### src/rtl/tmds_pkg.sv
// tmds_pkg: shared TMDS tokens, TERC4 table (TMDS_TERC4_EN) and popcount helper.
package tmds_pkg;
  localparam logic [9:0] RST_TOK = 10'b1101010100;
  localparam logic [9:0] CTRL_TOK [0:3] = '{
    10'b1101010100, 10'b0010101011, 10'b0101010100, 10'b1010101011
  };
`ifdef TMDS_TERC4_EN
  localparam logic [9:0] TERC4 [0:15] = '{
    10'b1010011100, 10'b1001100011, 10'b1011100100, 10'b1011100010,
    10'b0101110001, 10'b0100011110, 10'b0110001110, 10'b0100111100,
    10'b1011001100, 10'b0100111001, 10'b0110011100, 10'b1011000111,
    10'b1010001110, 10'b1001110001, 10'b0101100011, 10'b1011000011
  };
`endif
  function automatic logic [3:0] popcount8(input logic [7:0] v);
    popcount8 = '0;
    for (int i = 0; i < 8; i++) popcount8 = popcount8 + {3'b000, v[i]};
  endfunction
endpackage

### src/rtl/tmds_encoder_8b10b_qm.sv
// tmds_qm_stage: transition-minimised q_m plus registered side-band; island/aux under TMDS_TERC4_EN.
module tmds_qm_stage
  import tmds_pkg::*;
(
  input  logic       clk_pix,
  input  logic       rst,
  input  logic       i_de,
  input  logic [7:0] i_data,
  input  logic [1:0] i_ctrl,
`ifdef TMDS_TERC4_EN
  input  logic       i_island,
  input  logic [3:0] i_aux,
  output logic       o_island,
  output logic [3:0] o_aux,
`endif
  output logic [8:0] o_qm,
  output logic [3:0] o_n1q,
  output logic       o_de,
  output logic [1:0] o_ctrl
);
  logic [3:0] w_n1d;
  logic       w_xnor;
  logic [8:0] w_qm;
  assign w_n1d  = popcount8(i_data);
  assign w_xnor = (w_n1d > 4'd4) || (w_n1d == 4'd4 && !i_data[0]);
  always_comb begin
    w_qm    = '0;
    w_qm[0] = i_data[0];
    for (int i = 1; i < 8; i++) w_qm[i] = w_xnor ? ~(w_qm[i-1] ^ i_data[i]) : w_qm[i-1] ^ i_data[i];
    w_qm[8] = ~w_xnor;
  end
  always_ff @(posedge clk_pix) begin
    if (rst) begin
      o_qm   <= '0;
      o_n1q  <= '0;
      o_de   <= 1'b0;
      o_ctrl <= 2'b00;
`ifdef TMDS_TERC4_EN
      o_island <= 1'b0;
      o_aux    <= '0;
`endif
    end else begin
      o_qm   <= w_qm;
      o_n1q  <= popcount8(w_qm[7:0]);
      o_de   <= i_de;
      o_ctrl <= i_ctrl;
`ifdef TMDS_TERC4_EN
      o_island <= i_island;
      o_aux    <= i_aux;
`endif
    end
  end
endmodule

### src/rtl/tmds_encoder_8b10b.sv
// tmds_encoder_8b10b: two-stage DVI TMDS channel encoder with running disparity.
// Defining TMDS_TERC4_EN adds island/aux ports for HDMI TERC4 data-island symbols.
module tmds_encoder_8b10b
  import tmds_pkg::*;
#(
  parameter int DISP_W = 5
) (
  input  logic              clk_pix,
  input  logic              rst,
  input  logic              de,
  input  logic [7:0]        data,
  input  logic [1:0]        ctrl,
`ifdef TMDS_TERC4_EN
  input  logic              island,
  input  logic [3:0]        aux,
`endif
  output logic [9:0]        tmds,
  output logic [DISP_W-1:0] disp
);
  logic [8:0]        w_qm;
  logic [3:0]        w_n1q;
  logic              w_de;
  logic [1:0]        w_ctrl;
  logic [DISP_W-1:0] w_diff, w_two, w_cnt;
  logic [9:0]        w_tmds;
  logic              w_pos, w_neg, w_case_a, w_case_b;
  logic [9:0]        r_tmds;
  logic [DISP_W-1:0] r_cnt;
`ifdef TMDS_TERC4_EN
  logic              w_island;
  logic [3:0]        w_aux;
`endif
  tmds_qm_stage u_qm (
    .clk_pix (clk_pix),
    .rst     (rst),
    .i_de    (de),
    .i_data  (data),
    .i_ctrl  (ctrl),
`ifdef TMDS_TERC4_EN
    .i_island(island),
    .i_aux   (aux),
    .o_island(w_island),
    .o_aux   (w_aux),
`endif
    .o_qm    (w_qm),
    .o_n1q   (w_n1q),
    .o_de    (w_de),
    .o_ctrl  (w_ctrl)
  );
  // w_diff = N1q - N0q = 2*N1q - 8; sign tests read the MSB of the two's-complement count
  assign w_diff   = DISP_W'({w_n1q, 1'b0}) - DISP_W'(8);
  assign w_two    = DISP_W'({w_qm[8], 1'b0});
  assign w_pos    = !r_cnt[DISP_W-1] && (r_cnt != '0);
  assign w_neg    = r_cnt[DISP_W-1];
  assign w_case_a = (r_cnt == '0) || (w_n1q == 4'd4);
  assign w_case_b = (w_pos && w_n1q > 4'd4) || (w_neg && w_n1q < 4'd4);
  always_comb begin
    w_tmds = CTRL_TOK[w_ctrl];
    w_cnt  = '0;
`ifdef TMDS_TERC4_EN
    if (w_island) w_tmds = TERC4[w_aux];
`endif
    if (w_de) begin
      if (w_case_a) begin
        w_tmds = {~w_qm[8], w_qm[8], w_qm[8] ? w_qm[7:0] : ~w_qm[7:0]};
        w_cnt  = w_qm[8] ? r_cnt + w_diff : r_cnt - w_diff;
      end else if (w_case_b) begin
        w_tmds = {1'b1, w_qm[8], ~w_qm[7:0]};
        w_cnt  = r_cnt + w_two - w_diff;
      end else begin
        w_tmds = {1'b0, w_qm[8], w_qm[7:0]};
        w_cnt  = r_cnt + w_diff + w_two - DISP_W'(2);
      end
    end
  end
  always_ff @(posedge clk_pix) begin
    if (rst) begin
      r_tmds <= RST_TOK;
      r_cnt  <= '0;
    end else begin
      r_tmds <= w_tmds;
      r_cnt  <= w_cnt;
    end
  end
  assign tmds = r_tmds;
  assign disp = r_cnt;
  a_disp_bound: assert property (@(posedge clk_pix) disable iff (rst)
    $signed(r_cnt) <= $signed(DISP_W'(10)) && $signed(r_cnt) >= $signed(DISP_W'(-10)) && !r_cnt[0]);
endmodule

### config.mk
export PLATFORM = ihp-sg13g2
export DESIGN_NAME = tmds_encoder_8b10b
export DESIGN_NICKNAME = d
export VERILOG_FILES = /design/src/rtl/tmds_pkg.sv /design/src/rtl/tmds_encoder_8b10b_qm.sv /design/src/rtl/tmds_encoder_8b10b.sv
export SDC_FILE = /design/constraint.sdc
export NUM_CORES = 1
export LEC_CHECK = 0
export BUFFER_PORTS_ARGS = -buffer_cell sg13g2_buf_2
export CAP_MARGIN = 20
export CORE_MARGIN = 20
export CORE_UTILIZATION = 50
export DETAILED_ROUTE_END_ITERATION = 8
export GPL_ROUTABILITY_DRIVEN = 0
export PLACE_DENSITY = 0.75
export RECOVER_POWER = 25
export SETUP_SLACK_MARGIN = 0.4
export SLEW_MARGIN = 30
export SYNTH_ARGS = -nofsm -noshare
export SYNTH_HDL_FRONTEND = slang
export SYNTH_SLANG_ARGS = --single-unit
### constraint.sdc
create_clock -name clk_pix -period 5.6 [get_ports clk_pix]
set_input_delay 0.56 -clock clk_pix [delete_from_list [all_inputs] [get_ports clk_pix]]
set_output_delay 0.56 -clock clk_pix [all_outputs]
set_load 0.02 [all_outputs]
* Yosys cells after proc, flatten, opt, wreduce, memory -nomap -nowiden
Index checks and enable logic that the tools add are counted.
** Word-level totals
- Register bits :: 31
- Input port bits :: 13
- Output and inout bits :: 15
** Cells by class
- Muxes and demuxes :: 17
- Reductions and logical operators :: 12
- $lt $le $gt $ge :: 4
- Equality and inequality tests :: 2
- Add/subtract/negate cells :: 21
- Bitwise gates (word level) :: 19
** Operator list (number)
- $mux 10 :: 5
- $add 4x1->4 :: 12
- $bmux 10 s2 :: 1
- $mux 5 :: 3
- $add 5x2->5 :: 2
- $not 1->1 :: 10
- $sub 5x5->5 :: 2
- $eq 4x3->1 const B :: 2
- $gt 4x3->1 const B :: 2
- $mux 8 :: 1
- $not 8->8 :: 1
- $mux 1 :: 7
- $xor 1x1->1 :: 7
- $add 5x5->5 :: 1
- $logic_not 5->1 :: 1
- $reduce_bool 5->1 :: 1
- $sub 5x2->5 const B :: 1
- $sub 5x4->5 const B :: 1
- $add 1x1->2 :: 2
- $logic_and 1x1->1 :: 4
- $lt 4x3->1 const B :: 1
- $ge 3x3->1 const B :: 1
- $logic_or 1x1->1 :: 3
- $not 2->3 :: 1
- other kinds (2) :: 3

* Logic depth before layout (Yosys ltp)
Gate-level depths: netlist of run 1.
- Word-level depth :: 30
- Mapped depth :: 14
- Depth with buffers taken out :: 11

* Cells and area by module
A second synthesis of run 1 with hierarchy kept.
** Unflattened totals
- Cell total of the unflattened synthesis :: 357
- Area, all modules :: 4981.9 µm²
** By module, submodules not included
- tmds_encoder_8b10b :: cells each 179, area an instance 2496.3 µm², times used 1
- tmds_qm_stage :: cells each 178, area an instance 2485.5 µm², times used 1

* Least setup slack after synthesis of run 1
No wires, ideal clock.
- Path kind :: input -> register
- From :: input port data[1]
- To :: register u_qm.o_n1q[2]
- Cell stages on the path :: 13
- Buffers on the path :: 2
- Setup slack :: 3.201 ns
- Library setup time :: 0.138 ns
- Data arrival time :: 2.262 ns
- Cells stage by stage :: buf_8 -> xor2_1 -> xnor2_1 -> xor2_1 -> a22oi_1 -> or4_1 -> and4_1 -> buf_4 -> xnor2_1 -> mux2_1 -> mux2_2 -> or2_1 -> a221oi_1
** On the way
- Longest elaborated chain between the ends :: 30
** RTL lines
- from (decl) :: RTL line tmds_encoder_8b10b.sv:11 : input logic [7:0] data,
- parallel branches: the longest is 29 deep, another holds $add 4x1->4
- $add 4x1->4 (*) :: RTL line tmds_pkg.sv:17 : for (int i = 0; i < 8; i++) popcount8 = popcount8 + {3'b000, v[i]};
- to (signal assigned) :: RTL line tmds_encoder_8b10b_qm.sv:44 : o_n1q <= popcount8(w_qm[7:0]);
- to (decl) :: RTL line tmds_encoder_8b10b_qm.sv:17 : output logic [3:0] o_n1q,
Every way passes the cells marked *.
A chain may end at the register's enable or synchronous reset.

* Worst setup path after layout of run 1
Same ends and word-level chain as after synthesis.

==> results of run 1 <==
[power groups by stage]
stage / Clock [mW] / Combinational [mW] / Sequential, mW
3_3_place_gp: 0 / 0.280 / 0.344
5_1_grt: 0.118 / 0.319 / 0.344
4_1_cts: 0.110 / 0.288 / 0.342
3_5_place_dp: 0 / 0.287 / 0.345
6_report: 0.106 / 0.287 / 0.342
2_1_floorplan: 0 / 0.234 / 0.345
[path summary, 6_finish.rpt]
path | start | end | slack (ns) | depth (start not counted)
hold reg to reg | u_qm.o_qm[8] | tmds[8] | 0.34 | 1
hold / removal | u_qm.o_qm[8] | tmds[8] | 0.34 | 1
setup reg to reg | u_qm.o_n1q[0] | disp[4] | 3.95 | 12
setup / recovery | data[1] | u_qm.o_n1q[2] | 3.08 | 14
[logic make-up (layout without fill, tap and decap cells)]
kind of cell              count (synthesis)  in the layout  share of synthesized area
AOI/OAI and AO/OA                        66             66                      0.159
xor gates and xnor gates                 49             49                      0.168
buffers and inverters                    28             65                     0.0520
DFF                                      30             30                      0.348
muxes                                    13             13                     0.0563
other                                     2             31                    0.00344
and+or+nand+nor                         104            104                      0.213
[flip-flops by register name, indices dropped and copies added, names as in the netlist]
signal and cells:
u_qm.o_ctrl 2, disp 4, u_qm.o_qm 9, tmds 10
u_qm.o_n1q 4, u_qm.o_de 1
[area by class of cell]
cell class	instances	area share
clock inverter	2	0.00228
inverter	8	0.00914
tie	31	0.0472
multi-input combinational	232	0.528
clock buffer	9	0.0274
sequential	30	0.308
timing repair buffer	46	0.0773
[per-layer routing]
| layer | vias to the layer above | share of wire | GRT usage |
|---|---|---|---|
| Metal5 | - | 0 | 0 |
| Metal4 | 0 | 0.012 | 0 |
| Metal1 | 1113 | - | - |
| Metal3 | 23 | 0.43 | 0.0861 |
| Metal2 | 805 | 0.56 | 0.141 |
[cells in the final DEF, fill, tap and decap left out, types with 7 or more instances in the layout]
cell       n
a21o_1     8
a21oi_1   24
and2_1    11
buf_1     27
buf_2     19
buf_4      9
dfrbpq_1  30
inv_1     10
mux2_1    12
nand2_1   19
nor2_1    30
nor2b_1   10
o21ai_1   22
or2_1      7
tiehi     30
xnor2_1   31
xor2_1    18
[worst register-to-register path, stage delays in order (launching register included)]
cell and delay [ns]:
dfrbpq_1 0.21, buf_1 0.16, and2_1 0.14, a21o_1 0.11
and2_1 0.14, nand3_1 0.12, mux2_1 0.16, o21ai_1 0.06
mux2_1 0.13, o21ai_1 0.06, o21ai_1 0.10, a21oi_1 0.08
nor2_1 0.05
==> results by group, run 1 <==
Outcome
  – Status: complete, no violations

Logic synthesis
  – Post-synth top flop: dfrbpq_1
  – Top cells by area, synth: dfrbpq_1 (35%), xnor2_1 (11%), xor2_1 (6.2%)
  – Yosys warns: 1
  – Most common cell in the netlist: xnor2_1
  – Distinct cells, synth: 32
  – Register bit count reported by yosys: 30
  – Share of the synthesized area in the top cell type: 0.348
  – Commonest cells post-synth: xnor2_1 (31), dfrbpq_1 (30), nor2_1 (30), a21oi_1 (24), o21ai_1 (22)
  – Synthesized area: approximately 0.0042 mm^2
  – Post-synthesis sequential area ratio: 0.348
  – Mean Syn Cell Area: about 14 um^2
  – Cell type with the highest aggregate area in the netlist: dfrbpq_1
  – Synthesized instance count: 292

Setup path
  – Crit path largest cell delay: 0.26 ns
  – CP startpoint kind: input port
  – Req. time, crit path: approximately 5.7 ns
  – Ordered cell list for the critical path: buf_2, buf_1, buf_1, inv_1, nor3_1, o21ai_1, o21ai_1, or4_1, and4_1, xnor2_1, mux2_1, mux2_2, or2_1, a221oi_1
  – Buf+Inv Stages, Crit Path: 4
  – Slowest-stage cell, CP: and4_1
  – Critical Path End Type: flop
  – Worst Path Max Fanout: 8
  – Critical path type: in2reg
  – Cell family with most CP delay: simple AND/OR/NAND/NOR gates
  – Arrival time at the worst endpoint: 2.60 ns

Global routing
  – Vias in the first global route: 2,026
  – First-pass GRT wire length: ~11 mm
  – Remaining Overflow, GRT: 0
  – Total track usage: 0.0550
  – Largest net degree at the start of global routing: 9
  – Initial antenna violation count: 0

Route
  – Drt initial violations: 56
  – Vias per std cell: about 5.4
  – Total Routed Length: approximately 6.6 mm
  – WL Metal2: 3.71 mm
  – Metal3 routed WL: approximately 2.8 mm
  – Post-route DRC: 0
  – Post-route ant nets: 0
  – WL/cell: about 19 um
  – Vias: approximately 1,900
  – Metal4 wire length: between 70 and 80 um
  – Pre-Repair DR Iteration Count: 4

Final layout
  – Area grow syn2layout: 12.9%
  – Non-filler cells in the finished layout: about 360
  – Post-route cell area: 0.00477 mm^2
  – Diode count: 0
  – Area of the multi-input gates: between 0.002 and 0.003 mm^2
  – Nets@finish: around 370
  – Layout cell share with drive strength beyond 1: 0.0810
  – Fillers: ~460
  – Fin util: 0.598
  – FF+latch area: 0.00147 mm^2

Worst hold path
  – Worst hold path type: reg2reg

Clocking
  – CTS sink cnt: 30
  – Hold buffers post-CTS: 0
  – Worst-Skew Late Latency: roughly 0.21 ns
  – TritonCTS clock tree: done
  – CTS resizes: 0
  – CTS buffer count: 9
  – # Post-CTS Setup Buffers: 0
  – Clock Pin Slew Worst Setup and Hold Paths: around 0.03 ns
  – CTS root buf: buf_4
  – H-tree depth: 3
  – Maximum root-to-sink buffer count: 2

Floorplanning
  – Die ar.: around 0.017 mm^2
  – Die X: 132 um
  – IO Pins: 28
  – Die H: about 130 um
  – Row Count: 23
  – Initial Utilization: 0.530
  – Tapcell count: 0
  – Core area: between 0.007 and 0.008 mm^2

STA
  – Unrepaired setup endpoints after global routing: false
  – Relative slew slack: 0.883
  – Pins over their fanout limit: 0
  – Hold slack final: around 0.34 ns
  – Worst-margin pin slew: 0.292 ns
  – Fin. max-slew vios: 0
  – Final period util: 0.450
  – Setup Skew: 0.00423 ns
  – Setup TNS: 0 ns
  – Final setup fails: 0
  – Post-layout min period: 2.52 ns
  – Worst Slack Setup Final: 3.08 ns
  – Fmax achieved: approximately 400 MHz
  – Final Hold Vio Count: 0

Power and ir drop
  – Net switching power: between 0.2 and 0.25 mW
  – Logic pwr share: 0.391
  – Clock power frac: 0.144
  – Sequential power share: 0.465
  – Leakage: around 220 nW
  – Power per cell area: roughly 150 mW/mm^2
  – Total power: 0.734 mW
  – Sw Share: 0.286
  – P_int: between 0.5 and 0.6 mW
  – Worst vdd ir: ~1200 uV

Placed design
  – Cells after DPL: 347
  – PortBufs: 26
  – Post-placement cell area: roughly 0.0046 mm^2
  – Post-place setup slack: approximately 2.9 ns
  – Post-DP HPWL: 5.40 mm

Run
  – Max-cap viol count: 0
(Power assumes the default switching activity.)
==> run 2, diff against run 1 <==
--- a/config.mk
+++ b/config.mk
@@ -11,7 +11,7 @@
 export CORE_UTILIZATION = 50
 export DETAILED_ROUTE_END_ITERATION = 8
 export GPL_ROUTABILITY_DRIVEN = 0
-export PLACE_DENSITY = 0.75
+export PLACE_DENSITY = 0.78
 export RECOVER_POWER = 25
 export SETUP_SLACK_MARGIN = 0.4
 export SLEW_MARGIN = 30
==> constraint.sdc (replaced) <==
create_clock -name clk_pix -period 2.2 [get_ports clk_pix]
set_input_delay 0.22 -clock clk_pix [delete_from_list [all_inputs] [get_ports clk_pix]]
set_output_delay 0.22 -clock clk_pix [all_outputs]
set_load 0.02 [all_outputs]
==> run 2 against run 1 <==
Against the previous run: clock skew about the same; via count rose by 9.0%; core utilization rose by 4.5 points; register-to-register slack worse by 3.4 ns; flip-flop and latch count stayed put; cell area up 7.5%; combinational power rose to 2.7 times the previous value; sequential share of layout area fell by 2.2 points; global-route usage shrank 0.14 points; largest cell class unchanged; first-iteration DRC count increased by 25%; critical path depth up 1; sequential power rose to 2.5 times the previous value.
==> results by group, run 2 (synthesis gave the netlist of run 1 again) <==
Outcome
  – Status: complete, no violations (unchanged)

Setup path
  – Worst r2r path cells: 12 (unchanged)
  – CP startpoint: data[1] (unchanged)
  – Worst reg-to-reg setup slack: 0.56 ns (was 3.95 ns)
  – Worst Path Max Fanout: 5 (was 8)
  – Critical path type: in2reg (unchanged)
  – R2r startpoint: u_qm.o_n1q[0] (unchanged)
  – Crit path to: u_qm.o_n1q[2] (unchanged)
  – Critical Path End Type: flop (unchanged)
  – Arrival time at the worst endpoint: 1.94 ns (was 2.60 ns)
  – Req. time, crit path: 2.27 ns (was 5.68 ns)
  – CP startpoint kind: input port (unchanged)
  – RR Endpoint: disp[4] (unchanged)

Clocking
  – Worst-Skew Late Latency: 0.21 ns (about the same)
  – Maximum root-to-sink buffer count: 2 (unchanged)
  – CTS sink cnt: 30 (unchanged)
  – CTS buffer count: 9 (unchanged)
  – TritonCTS clock tree: done (unchanged)
  – H-tree depth: 3 (unchanged)
  – Clock Pin Slew Worst Setup and Hold Paths: 0.04 ns (was 0.03 ns)
  – CTS root buf: buf_4 (unchanged)

Final layout
  – Most frequent cells in the layout: buf_1 (50), xnor2_1 (31), dfrbpq_1 (30), tiehi (30), nor2_1 (28) (was xnor2_1 (31), nor2_1 (30), dfrbpq_1 (30), tiehi (30), buf_1 (27))
  – Nets@finish: 400 (was 371)
  – Diode count: 0 (unchanged)
  – Layout cell share with drive strength beyond 1: 0.106 (was 0.0810)
  – Commonest non-fill, non-tap cell in the layout: buf_1 (was xnor2_1)
  – Area grow syn2layout: 21.4% (was 12.9%)
  – Largest register FFs: 10 (unchanged)

Power and ir drop
  – Leakage: 203 nW (was 219 nW)
  – Worst vdd ir: 2930 uV (was 1170 uV)
  – Power per cell area: 376 mW/mm^2 (was 154 mW/mm^2)
  – Total power: 1.92 mW (was 0.734 mW)

Run
  – Max-cap viol count: 0 (unchanged)

STA
  – Post-layout min period: around 1.9 ns
  – Worst Slack Setup Final: 0.333 ns (was 3.08 ns)
  – Setup Skew: 0.00423 ns (about the same)
  – Final setup fails: 0 (unchanged)
  – Fmax achieved: ~540 MHz
  – Pins over their fanout limit: 0 (unchanged)
  – Setup TNS: 0 ns (unchanged)
  – Fin. max-slew vios: 0 (unchanged)
  – Final Hold Vio Count: 0 (unchanged)
  – Worst-margin pin slew: 0.236 ns (was 0.292 ns)
  – Unrepaired setup endpoints after global routing: true (was false)
  – Relative slew slack: 0.906 (was 0.883)
  – Final period util: 0.848

Floorplanning
  – Die ar.: 0.0174 mm^2 (unchanged)
  – Tapcell count: 0 (unchanged)
  – Die X: 132 um (unchanged)
  – IO Pins: 28 (unchanged)
  – Die H: 132 um (unchanged)
  – Initial Utilization: 0.530 (unchanged)
  – Core area: 0.00797 mm^2 (unchanged)
  – Row Count: 23 (unchanged)

Route
  – Total Routed Length: 7.14 mm (was 6.62 mm)
  – WL/cell: 18.5 um (about the same)
  – WL Metal2: 3.89 mm (was 3.71 mm)
  – Pre-Repair DR Iteration Count: 4 (unchanged)
  – Metal4 wire length: 273 um (was 78 um)
  – Drt initial violations: 70 (was 56)
  – Metal3 routed WL: 2.95 mm (was 2.84 mm)
  – Vias per std cell: 5.47 (was 5.42)
  – Post-route DRC: 0 (unchanged)
  – Vias: 2,115 (was 1,941)
  – Post-route ant nets: 0 (unchanged)

Placed design
  – PortBufs: 26 (unchanged)
  – Post-DP HPWL: 5.32 mm (was 5.40 mm)
  – Post-place setup slack: 0.0525 ns (was 2.87 ns)

Global routing
  – First-pass GRT wire length: 10.8 mm (was 11.2 mm)
  – Total track usage: 0.0536 (was 0.0550)
  – Remaining Overflow, GRT: 0 (unchanged)
  – Initial antenna violation count: 0 (unchanged)
  – Largest net degree at the start of global routing: 9 (unchanged)
  – Vias in the first global route: 1,970 (was 2,026)

Worst hold path
  – Worst Hold Launch: ctrl[0] (was u_qm.o_qm[8])
  – Worst hold path type: in2reg (was reg2reg)
[run 2: cell types whose count changed in the layout (fill, tap and decap cells not counted), sizes merged]
cell  change
buf      +29
[run 2: worst min-delay path by stage]
| stage | end | slack, ns | cells past startpoint |
|---|---|---|---|
| after CTS | u_qm.o_ctrl[0] | 0.15 | 2 |
| after global routing | u_qm.o_ctrl[1] | 0.13 | 2 |
| final | u_qm.o_ctrl[0] | 0.16 | 2 |
| after floorplan | u_qm.o_qm[1] | 0.28 | 1 |
| after detailed placement | tmds[7] | 0.33 | 2 |
| after global placement | tmds[5] | 0.34 | 2 |
[run 2: final cells by class]
class                   count  area (um^2)
fillers                   429         2850
multi-input cells         232         2540
flip-flops and latches     30         1470
repair buffers             75          702
tie cells                  31          225
clock buffers               9          131
inverters                   8         43.5
clock inverters             2         10.9
[run 2: power breakdown]
part	internal (mW)	switching, mW	total, mW
combinational	0.386	0.397	0.783
clock	0.152	0.123	0.275
sequential	0.833	0.0343	0.867
total	1.37	0.554	1.92
[run 2: what timing repair did]
| item | in CTS | in global routing |
|---|---|---|
| resized for setup | 13 | 15 |
| endpoints found under the setup margin | 3 | 3 |
| pin swaps | 12 | 19 |
| cloned | 0 | 0 |
| hold buffers | 0 | 0 |
| setup buffers | 10 | 13 |
[run 2: worst max-delay path, stage by stage]
cell and delay, ns:
buf_1 0.11, buf_1 0.11, buf_1 0.15, nor3_1 0.07
a221oi_1 0.10, o21ai_1 0.16, buf_1 0.11, or2_1 0.10
a221oi_1 0.21, buf_2 0.15, mux2_1 0.17, nand2_2 0.04
or2_1 0.09, o21ai_1 0.07, a221oi_1 0.09
[run 2: stage by stage]
stage                     utilization  hold WS, ns  cell area (um^2)  std cells
after detailed placement        0.588        0.334              4680        353
after floorplan                     -        0.276              4430        321
after CTS                       0.623        0.147              4960        374
after global routing            0.643        0.133              5120        387
final                           0.643        0.156              5120        387
after global placement          0.588        0.338              4680        353
[run 2: per-layer routing]
layer | share of wire | up-vias | global-route usage
Metal5 | 0.0031 | - | 0
Metal4 | 0.038 | 4 | 0
Metal3 | 0.41 | 58 | 0.0847
Metal2 | 0.54 | 887 | 0.136
Metal1 | - | 1166 | -
==> run 3, diff against run 2 <==
--- a/config.mk
+++ b/config.mk
@@ -11,7 +11,7 @@
 export CORE_UTILIZATION = 50
 export DETAILED_ROUTE_END_ITERATION = 8
 export GPL_ROUTABILITY_DRIVEN = 0
-export PLACE_DENSITY = 0.78
+export PLACE_DENSITY = 0.75
 export RECOVER_POWER = 25
 export SETUP_SLACK_MARGIN = 0.4
 export SLEW_MARGIN = 30
==> constraint.sdc (replaced) <==
create_clock -name clk_pix -period 1.9 [get_ports clk_pix]
set_input_delay 0.19 -clock clk_pix [delete_from_list [all_inputs] [get_ports clk_pix]]
set_output_delay 0.19 -clock clk_pix [all_outputs]
set_load 0.02 [all_outputs]
==> run 3 against run 2 <==
Against the previous run: clock-buffer cell count unchanged; cell area up 7.7%; setup slack worse by 0.20 ns; largest cell class unchanged; clock skew up 0.00060 ns; global-route usage up 0.73 points; routed wire length up 7.8%; power up 20%; register-to-register slack worse by 0.11 ns; clock power up 14%; largest power group unchanged.
==> results by group, run 3 (synthesis gave the netlist of run 1 again) <==
Outcome
  – Status: complete, no violations (unchanged)

Final layout
  – Nets@finish: 425 (was 400)
  – Fillers: 398 (was 429)
  – Diode count: 0 (unchanged)
  – Area of the multi-input gates: 0.00256 mm^2 (was 0.00254 mm^2)
  – Largest register FFs: 10 (unchanged)
  – Layout cell share with drive strength beyond 1: 0.136 (was 0.106)
  – Commonest non-fill, non-tap cell in the layout: buf_1 (unchanged)
  – Area grow syn2layout: 30.7% (was 21.4%)
  – Fin util: 0.692 (was 0.643)
  – FF+latch area: 0.00148 mm^2 (was 0.00147 mm^2)
  – Most frequent cells in the layout: buf_1 (67), xnor2_1 (31), tiehi (30) (was buf_1 (50), xnor2_1 (31), dfrbpq_1 (30), tiehi (30), nor2_1 (28))

Worst hold path
  – Worst Hold Depth: 2 (unchanged)
  – Worst hold path type: in2reg (unchanged)
  – Worst Hold Launch: ctrl[1] (was ctrl[0])

STA
  – Worst-margin pin slew: 0.204 ns (was 0.236 ns)
  – Hold slack final: 0.128 ns (was 0.156 ns)
  – Fmax achieved: ~560 MHz
  – Fin. max-slew vios: 0 (unchanged)
  – Final period util: 0.932
  – Post-layout min period: 1.77 ns
  – Final Hold Vio Count: 0 (unchanged)
  – Pins over their fanout limit: 0 (unchanged)
  – Setup Skew: 0.00483 ns (was 0.00423 ns)
  – Unrepaired setup endpoints after global routing: true (unchanged)
  – Final setup fails: 0 (unchanged)
  – Relative slew slack: 0.919 (was 0.906)

Clocking
  – CTS sink cnt: 30 (unchanged)
  – H-tree depth: 3 (unchanged)
  – Clock Pin Slew Worst Setup and Hold Paths: 0.04 ns (about the same)
  – CTS root buf: buf_4 (unchanged)
  – Hold buffers post-CTS: 0 (unchanged)
  – Maximum root-to-sink buffer count: 2 (unchanged)
  – CTS buffer count: 9 (unchanged)
  – TritonCTS clock tree: done (unchanged)
  – Worst-Skew Late Latency: 0.21 ns (about the same)

Global routing
  – Vias in the first global route: 2,115 (was 1,970)
  – Total track usage: 0.0609 (was 0.0536)
  – Largest net degree at the start of global routing: 9 (unchanged)
  – Remaining Overflow, GRT: 0 (unchanged)
  – First-pass GRT wire length: 12.3 mm (was 10.8 mm)
  – Initial antenna violation count: 0 (unchanged)

Floorplanning
  – Initial Utilization: 0.530 (unchanged)
  – Die H: 132 um (unchanged)
  – Row Count: 23 (unchanged)
  – Die X: 132 um (unchanged)
  – Core area: 0.00797 mm^2 (unchanged)
  – IO Pins: 28 (unchanged)
  – Die ar.: 0.0174 mm^2 (unchanged)
  – Tapcell count: 0 (unchanged)

Setup path
  – Critical Path End Type: flop (unchanged)
  – Cell family with most CP delay: compound AO/OA/AOI/OAI gates (was buffers and inverters)
  – Slowest-stage cell, CP: a221oi_1 (unchanged)
  – Buf+Inv Stages, Crit Path: 5 (unchanged)
  – Crit path largest cell delay: 0.18 ns (was 0.21 ns)
  – CP startpoint kind: input port (unchanged)
  – Levels on crit path: 16 (was 15)
  – Req. time, crit path: 1.96 ns (was 2.27 ns)
  – Most used cell along the critical path: a221oi_1 (was buf_1)
  – Ordered cell list for the critical path: buf_16, buf_8, a21oi_1, a21oi_2, a221oi_1, o21ai_1, buf_1, buf_1, or2_1, a221oi_1, buf_2, mux2_1, nand2_1, or2_1, o21ai_1, a221oi_1 (was buf_1, buf_1, buf_1, nor3_1, a221oi_1, o21ai_1, buf_1, or2_1, a221oi_1, buf_2, mux2_1, nand2_2, or2_1, o21ai_1, a221oi_1)
  – Arrival time at the worst endpoint: 1.83 ns (was 1.94 ns)
  – CP startpoint: data[1] (unchanged)
  – Worst r2r path cells: 11 (was 12)
  – Critical path type: in2reg (unchanged)
  – Worst Path Max Fanout: 4 (was 5)
  – R2r startpoint: u_qm.o_n1q[1] (was u_qm.o_n1q[0])

Route
  – Drt initial violations: 94 (was 70)
  – Pre-Repair DR Iteration Count: 4 (unchanged)
  – Post-route DRC: 0 (unchanged)
  – WL/cell: 18.7 um (was 18.5 um)
  – Total Routed Length: 7.70 mm (was 7.14 mm)
  – Vias per std cell: 5.37 (was 5.47)
  – Post-route ant nets: 0 (unchanged)
  – Vias: 2,214 (was 2,115)

Placed design
  – PortBufs: 26 (unchanged)
  – Post-DP HPWL: 5.84 mm (was 5.32 mm)

Run
  – Max-cap viol count: 0 (unchanged)

Power and ir drop
  – Worst vdd ir: 4380 uV (was 2930 uV)
  – Total power: 2.31 mW (was 1.92 mW)
  – Leakage: 190 nW (was 203 nW)
  – Power per cell area: 418 mW/mm^2 (was 376 mW/mm^2)
run 3: area by class of cell:
| type | instances | share of cell area |
|---|---|---|
| multi-input cells | 232 | 0.464 |
| flip-flops and latches | 30 | 0.268 |
| repair buffers | 100 | 0.194 |
| tie cells | 31 | 0.0408 |
| clock buffers | 9 | 0.0237 |
| inverters | 8 | 0.00789 |
| clock inverters | 2 | 0.00197 |
run 3: power by group:
group	internal [mW]	switching [mW]	total, mW
clock network	0.176	0.137	0.313
registers	0.969	0.0438	1.01
logic	0.499	0.482	0.981
total	1.64	0.663	2.31
run 3: stage by stage:
stage	TNS [ns]	cell area (um^2)	instances	setup slack (ns)
detailed placement	-0.328	4890	378	-0.152
floorplan	-0.136	4430	321	-0.113
global placement	-0.0790	4890	378	-0.0432
finish	0	5520	412	0.130
global route	0	5520	412	0.0345
CTS	0	5430	404	0.206
run 3: metal layers:
metal   wire [um]  global-route usage
Metal2       4450               0.166
Metal3       3060              0.0877
Metal4        188                   0
Metal5          0                   0
run 3: timing repair:
item | CTS | global route
gates resized for setup | 30 | 10
setup buffers | 15 | 8
hold endpoints to repair | 0 | 0
pin swaps | 18 | 15
setup endpoints to repair | 4 | 6
gates cloned | 0 | 0
run 3: worst paths after layout:
kind               endpoint  slack (ns)
max           u_qm.o_n1q[2]        0.13
min          u_qm.o_ctrl[1]        0.13
max reg2reg         disp[4]        0.45
min reg2reg         tmds[0]        0.35
